`src/rtl/mw_mem_stage.sv`:
```
// M-stage load/store unit with the MEM/WB register; freezes upstream while a data access is pending.
// Build option: MEM_ALIGN_CHECK_EN traps misaligned lw/sw/lh/lhu/sh instead of issuing them.
module mw_mem_stage (
  input  logic        clk,
  input  logic        reset,
  input  logic [31:0] m_pc,
  input  logic [31:0] m_instruction,
  input  logic [31:0] m_alu_result,
  input  logic [31:0] m_rt_data,
  output logic        m_stall,
  output logic        mem_req,
  output logic        mem_we,
  output logic [31:0] mem_addr,
  output logic [3:0]  mem_byteen,
  output logic [31:0] mem_wdata,
  input  logic        mem_ack,
  input  logic [31:0] mem_rdata,
  output logic [31:0] w_pc,
  output logic [31:0] w_instruction,
  output logic [31:0] w_alu_result,
  output logic [31:0] w_mem_data,
  output logic        w_align_err
);
  localparam logic [5:0] OP_LB = 6'h20, OP_LH = 6'h21, OP_LW = 6'h23, OP_LBU = 6'h24,
                         OP_LHU = 6'h25, OP_SB = 6'h28, OP_SH = 6'h29, OP_SW = 6'h2b;

  typedef enum logic [1:0] {IDLE, BUSY, DONE} state_t;

  state_t      state_q, state_d;
  logic        req_q, req_d, we_q, we_d;
  logic [31:0] addr_q, addr_d, wdata_q, wdata_d, load_buf_q, load_buf_d;
  logic [3:0]  byteen_q, byteen_d;
  logic [1:0]  a_q, a_d;

  logic [5:0]  opcode;
  logic [1:0]  a;
  logic        is_load_raw, is_store_raw, align_err, is_load, is_store, is_mem;
  logic [3:0]  st_byteen;
  logic [31:0] st_wdata, ld_value;
  logic [7:0]  ld_byte;
  logic [15:0] ld_half;

  assign opcode = m_instruction[31:26];
  assign a      = m_alu_result[1:0];

  always_comb begin
    is_load_raw  = 1'b0;
    is_store_raw = 1'b0;
    case (opcode)
      OP_LB, OP_LH, OP_LW, OP_LBU, OP_LHU: is_load_raw  = 1'b1;
      OP_SB, OP_SH, OP_SW:                 is_store_raw = 1'b1;
      default: ;
    endcase
  end

`ifdef MEM_ALIGN_CHECK_EN
  logic misaligned;
  always_comb begin
    misaligned = 1'b0;
    case (opcode)
      OP_LW, OP_SW:          misaligned = (a != 2'b00);
      OP_LH, OP_LHU, OP_SH:  misaligned = a[0];
      default: ;
    endcase
  end
  assign align_err = (is_load_raw | is_store_raw) & misaligned;
`else
  assign align_err = 1'b0;
`endif

  assign is_load  = is_load_raw  & ~align_err;
  assign is_store = is_store_raw & ~align_err;
  assign is_mem   = is_load | is_store;
  assign m_stall  = is_mem & (state_q != DONE);

  always_comb begin
    st_byteen = 4'b0000;
    st_wdata  = m_rt_data;
    case (opcode)
      OP_SW: st_byteen = 4'b1111;
      OP_SH: begin
        st_byteen = a[1] ? 4'b1100 : 4'b0011;
        st_wdata  = {2{m_rt_data[15:0]}};
      end
      OP_SB: begin
        st_byteen = 4'b0001 << a;
        st_wdata  = {4{m_rt_data[7:0]}};
      end
      default: ;
    endcase
  end

  // Lane selection uses the address latched with the request, not the live M input.
  assign ld_byte = mem_rdata[{a_q, 3'b000} +: 8];
  assign ld_half = a_q[1] ? mem_rdata[31:16] : mem_rdata[15:0];

  always_comb begin
    ld_value = mem_rdata;
    case (opcode)
      OP_LB:  ld_value = {{24{ld_byte[7]}}, ld_byte};
      OP_LBU: ld_value = {24'h0, ld_byte};
      OP_LH:  ld_value = {{16{ld_half[15]}}, ld_half};
      OP_LHU: ld_value = {16'h0, ld_half};
      default: ;
    endcase
  end

  always_comb begin
    state_d    = state_q;
    req_d      = req_q;
    we_d       = we_q;
    addr_d     = addr_q;
    byteen_d   = byteen_q;
    wdata_d    = wdata_q;
    a_d        = a_q;
    load_buf_d = load_buf_q;
    case (state_q)
      IDLE: if (is_mem) begin
        state_d  = BUSY;
        req_d    = 1'b1;
        we_d     = is_store;
        addr_d   = {m_alu_result[31:2], 2'b00};
        byteen_d = is_store ? st_byteen : 4'b0000;
        wdata_d  = st_wdata;
        a_d      = a;
      end
      BUSY: if (mem_ack) begin
        state_d    = DONE;
        req_d      = 1'b0;
        load_buf_d = ld_value;
      end
      DONE:    state_d = IDLE;
      default: state_d = IDLE;
    endcase
  end

  always_ff @(posedge clk or posedge reset) begin
    if (reset) begin
      state_q    <= IDLE;
      req_q      <= 1'b0;
      we_q       <= 1'b0;
      addr_q     <= '0;
      byteen_q   <= '0;
      wdata_q    <= '0;
      a_q        <= '0;
      load_buf_q <= '0;
    end else begin
      state_q    <= state_d;
      req_q      <= req_d;
      we_q       <= we_d;
      addr_q     <= addr_d;
      byteen_q   <= byteen_d;
      wdata_q    <= wdata_d;
      a_q        <= a_d;
      load_buf_q <= load_buf_d;
    end
  end

  assign mem_req    = req_q;
  assign mem_we     = we_q;
  assign mem_addr   = addr_q;
  assign mem_byteen = byteen_q;
  assign mem_wdata  = wdata_q;

  // On a stall the ALU result is left as-is; the cleared instruction already marks the bubble.
  always_ff @(posedge clk or posedge reset) begin
    if (reset) begin
      w_pc          <= '0;
      w_instruction <= '0;
      w_alu_result  <= '0;
      w_mem_data    <= '0;
      w_align_err   <= 1'b0;
    end else if (m_stall) begin
      w_pc          <= '0;
      w_instruction <= '0;
      w_mem_data    <= '0;
      w_align_err   <= 1'b0;
    end else begin
      w_pc          <= m_pc;
      w_instruction <= m_instruction;
      w_alu_result  <= m_alu_result;
      w_mem_data    <= is_load ? load_buf_q : 32'h0;
      w_align_err   <= align_err;
    end
  end
endmodule

```
`config.mk`:
```
export PLATFORM = asap7
export DESIGN_NAME = mw_mem_stage
export DESIGN_NICKNAME = d
export VERILOG_FILES = /design/src/rtl/mw_mem_stage.sv
export SDC_FILE = /design/constraint.sdc
export NUM_CORES = 1
export LEC_CHECK = 0
export BUFFER_PORTS_ARGS = -buffer_cell BUFx2_ASAP7_75t_R
export CORE_UTILIZATION = 45
export CORNER = BC
export DETAILED_ROUTE_END_ITERATION = 16
export PLACE_DENSITY = 0.72
export SYNTH_ARGS = -nofsm -noshare
export SYNTH_HDL_FRONTEND = slang
export SYNTH_SLANG_ARGS = --single-unit
```
`constraint.sdc`:
```
# times in ps, capacitances in fF
create_clock -name clk -period 1052 [get_ports clk]
set_input_delay 210.4 -clock clk [delete_from_list [all_inputs] [get_ports clk]]
set_output_delay 210.4 -clock clk [all_outputs]
set_load 2 [all_outputs]
```
==> impl_summary.md <==
Outcome
The run finished with clean final reports.

Clocking
The clock passes through at most 3 buffers. The number of instances resized during post-cts repair is 0. The number of levels in the clock H-tree is 1.

After clock tree synthesis, the flow added hold-fix buffers numbering 0. The clock net in this run drives a total of 232 sinks. The post-CTS setup buffer count is 0. The clock reaches the later pin of the worst-skew pair after 72 ps. The clock tree from TritonCTS is built.

CTS placed an instance of BUFx4_ASAP7_75t_R at the clock tree root. After clock tree synthesis, the clock-pin slew on the worst setup and hold paths is 13 ps. Buffers inserted during clock tree synthesis total 27.

STA
The setup violation total in the final timing report is 0. Adding up every negative setup slack in the final design gives 0 ps. Derived from the worst setup path, the maximum achievable clock frequency is 1570 MHz. The max-slew violation count is 0. Measured against its own limit, the worst slew margin works out to 0.0808.

The transition time at the pin with the least slew margin is 294 ps. The post-route minimum period is 639 ps. The final critical-path share of the clock period is 0.607. On the final layout, the worst clock skew is 5.32 ps. The worst hold margin is 37.2 ps.

Setup repair after global routing left no endpoint under its margin. The final number of hold-violating endpoints is 0.

Power
For this design the ratio of total power to cell area is 5710 mW/mm2. The worst-case IR drop observed on VDD is 1.30 mV. The switching share of power is 0.321. Cell internal power was estimated by the tool at 0.748 mW. The overall power of the completed layout is 1.10 mW. For this design the static power due to leakage is 87.4 nW. The switching component of the power is 0.354 mW. The proportion of power drawn by the clock network is 0.249. Of the total power, combinational logic draws 0.321. The part of the total power dissipated in sequential elements is 0.430.

Worst setup path
In this run the register-to-register setup slack is 735 ps. The critical path class is input pin to output pin. The total buffers and inverters traversed by the critical path is 4. Counting cells, the worst reg-to-reg path comes to 5.

On the critical path, the stage with the largest delay is an instance of AO221x2_ASAP7_75t_R. The kind of end point of the critical path is an output pin. The data arrival time at the worst-slack endpoint is 428 ps. The largest single stage delay on the critical path is 69 ps.

The cell family contributing the most delay on the critical path is buffers and inverters. Along the worst path, the maximum fanout reaches 53. The critical path depth is 6. The startpoint class of the critical path is an input pin. STA puts the critical path data required time at 842 ps. The signal on the critical path passes through BUFx2 > INVx1 > AO21x1 > AO221x2 > INVx1 > BUFx2.

Logic synthesis
The area share of the largest cell type after synthesis is 0.585. The sequential element share of the synthesized area is 0.585. Sorting the synthesized cells by area gives the leading types as DFFASRHQNx1_ASAP7_75t_R (59%), INVx1_ASAP7_75t_R (6.6%), AND2x2_ASAP7_75t_R (4.7%), NOR2x1_ASAP7_75t_R (4.5%), AOI22x1_ASAP7_75t_R (4.3%). The count of synthesis-stage warnings from yosys is 1. In this run, synthesis produced a sequential element count of 232. After synthesis the cells add up to 150 um2.

In this run the mean area of a mapped cell was 0.151 um2. The largest total area in the synthesized netlist belongs to DFFASRHQNx1_ASAP7_75t_R. The number of unique standard cell types used by synthesis is 30. The synthesized instance count is 995.

Cells and area
The area occupied by registers is 87.9 um2. The net count of the finished layout is 1726. The number of inserted filler cells in the final layout is 1774. Of the cells placed in the final design, the portion with a size suffix greater than 1 is 0.376. The most frequent standard cell in the layout excluding fill and tap cells is BUFx2_ASAP7_75t_R. The footprint of the multi-input gates is 47.4 um2.

For this run, the share of the core covered by cells in the final layout is 0.587. In the layout the commonest cells are BUFx2_ASAP7_75t_R (370), DFFASRHQNx1_ASAP7_75t_R (232), TIEHIx1_ASAP7_75t_R (232). 0 antenna diodes ended up in the layout. The count of non-filler cells in the finished layout is 1715. The area growth from synthesis to layout is 28.6%.

Drt
The detail route stage leaves a number of antenna-violating nets equal to 0. In the routed design, unresolved DRC markers number 0. The highest metal layer with signal wires is M5.

The sum of M4 wire segment lengths after detailed routing is 568 um. In the routed layout, each cell is associated on average with a via count of 6.25. The total via count in the routed design is 10700. The wire length after detailed routing is 3.55 mm. Dividing the detail-routed wire length by the instance count gives 2.07 um.

Wire segments on M3 add up to 1.56 mm in the final route. The pre-antenna-repair detailed-routing pass consisted of 4 iterations. The number of DRC markers in iteration 0 is 303. The wire length the detailed router placed on M2 is 1.23 mm.

Global routing
The via count of the first global-routing pass is 9830. Entering global routing, the biggest net connects 108 pins. The leftover overflow at the end of global routing is 0.

The global-route usage over all layers is 0.102. The first global-routing pass estimated 5.39 mm of wire.

Placement
The half-perimeter wire length after placement is 2.64 mm. In this run, placement finished with an instance count of 1668. The count of input and output buffers is 359. At the end of routability-driven placement, the weighted congestion stood at 0.591.

Floorplan
The initial core utilization is 0.456. The number of rows in the core area is 67. The die outline height is 20.3 um.

The placeable core region is 329 um2. The overall die area is 411 um2. The I/O pin count is 363.

The die is 20.3 um wide.

Min path
Counting instances, the worst hold path has a depth of 1. The path class of the lowest-slack min-delay path is flip-flop to flip-flop.

Job
The number of max-cap violations is 0.
## cell type report
cell class                      count  share of cell area
Timing Repair Buffer              365               0.139
Tap cell                          134              0.0202
Clock inverter                      1            0.000377
Sequential cell                   232               0.455
Inverter                          228              0.0519
Multi-Input combinational cell    474               0.245
Clock buffer                       46              0.0350
Tie cell                          235              0.0532
## sequential cells by signal, indices dropped and copies added, names as in the netlist, 2 cells and up
signal         cells
load_buf_q        32
a_q                2
mem_wdata         32
state_q            2
w_pc              32
w_instruction     32
w_alu_result      32
mem_addr          30
mem_byteen         4
w_mem_data        32
## cells by family (layout without fill, tap and decap cells)
family	after synthesis	in the layout	synth area share
other cells	2	235	0.000582
buf+inv	287	640	0.0985
compound gates	219	219	0.165
flops	232	232	0.585
simple gates	255	255	0.150
## stage by stage
stage	area (um2)	worst slack [ps]
after CTS	193	435
after global placement	186	429
after detailed placement	186	435
after global routing	193	402
final	193	413
after floorplan	160	401
## power by group through the flow
| stage | logic [mW] | registers, mW | clock network [mW] |
|---|---|---|---|
| 2_1_floorplan | 0.249 | 0.476 | 0 |
| 3_3_place_gp | 0.351 | 0.479 | 0 |
| 3_5_place_dp | 0.353 | 0.480 | 0 |
| 4_1_cts | 0.354 | 0.474 | 0.277 |
| 5_1_grt | 0.371 | 0.479 | 0.289 |
| 6_report | 0.353 | 0.474 | 0.275 |
## synth_stat cells, drive strengths merged
cell / number
OR5: 2
AOI21: 31
OR2: 35
TIEHI: 1
AO32: 9
OA211: 11
DFFASRHQN: 232
OAI21: 1
NOR2: 79
NAND2: 46
OR4: 2
BUF: 59
TIELO: 1
AND4: 5
AND5: 1
OR3: 4
AOI22: 44
AO22: 7
AO221: 9
INV: 228
OA21: 52
AND3: 1
AO21: 55
AND2: 80
## per-layer routing
metal	up-vias	GRT usage
M3	784	0.188
M2	5773	0.236
M6	0	0
M5	0	0.0309
M7	-	0
M1	3958	-
M4	196	0.0534
## worst paths after layout
kind / from / end
min in group asynchronous: reset / w_pc[6]$_DFF_PP0_
worst max-delay path: m_instruction[26] / m_stall
worst min-delay path: load_buf_q[20]$_DFFE_PP0P_ / w_mem_data[20]$_DFF_PP0_
worst max register to register: state_q[0]$_DFFE_PP0P_ / mem_addr[29]$_DFFE_PP0P_
max in group asynchronous: reset / mem_addr[27]$_DFFE_PP0P_
worst min register to register: load_buf_q[20]$_DFFE_PP0P_ / w_mem_data[20]$_DFF_PP0_
Note: power is estimated with default switching activity, not from simulation.
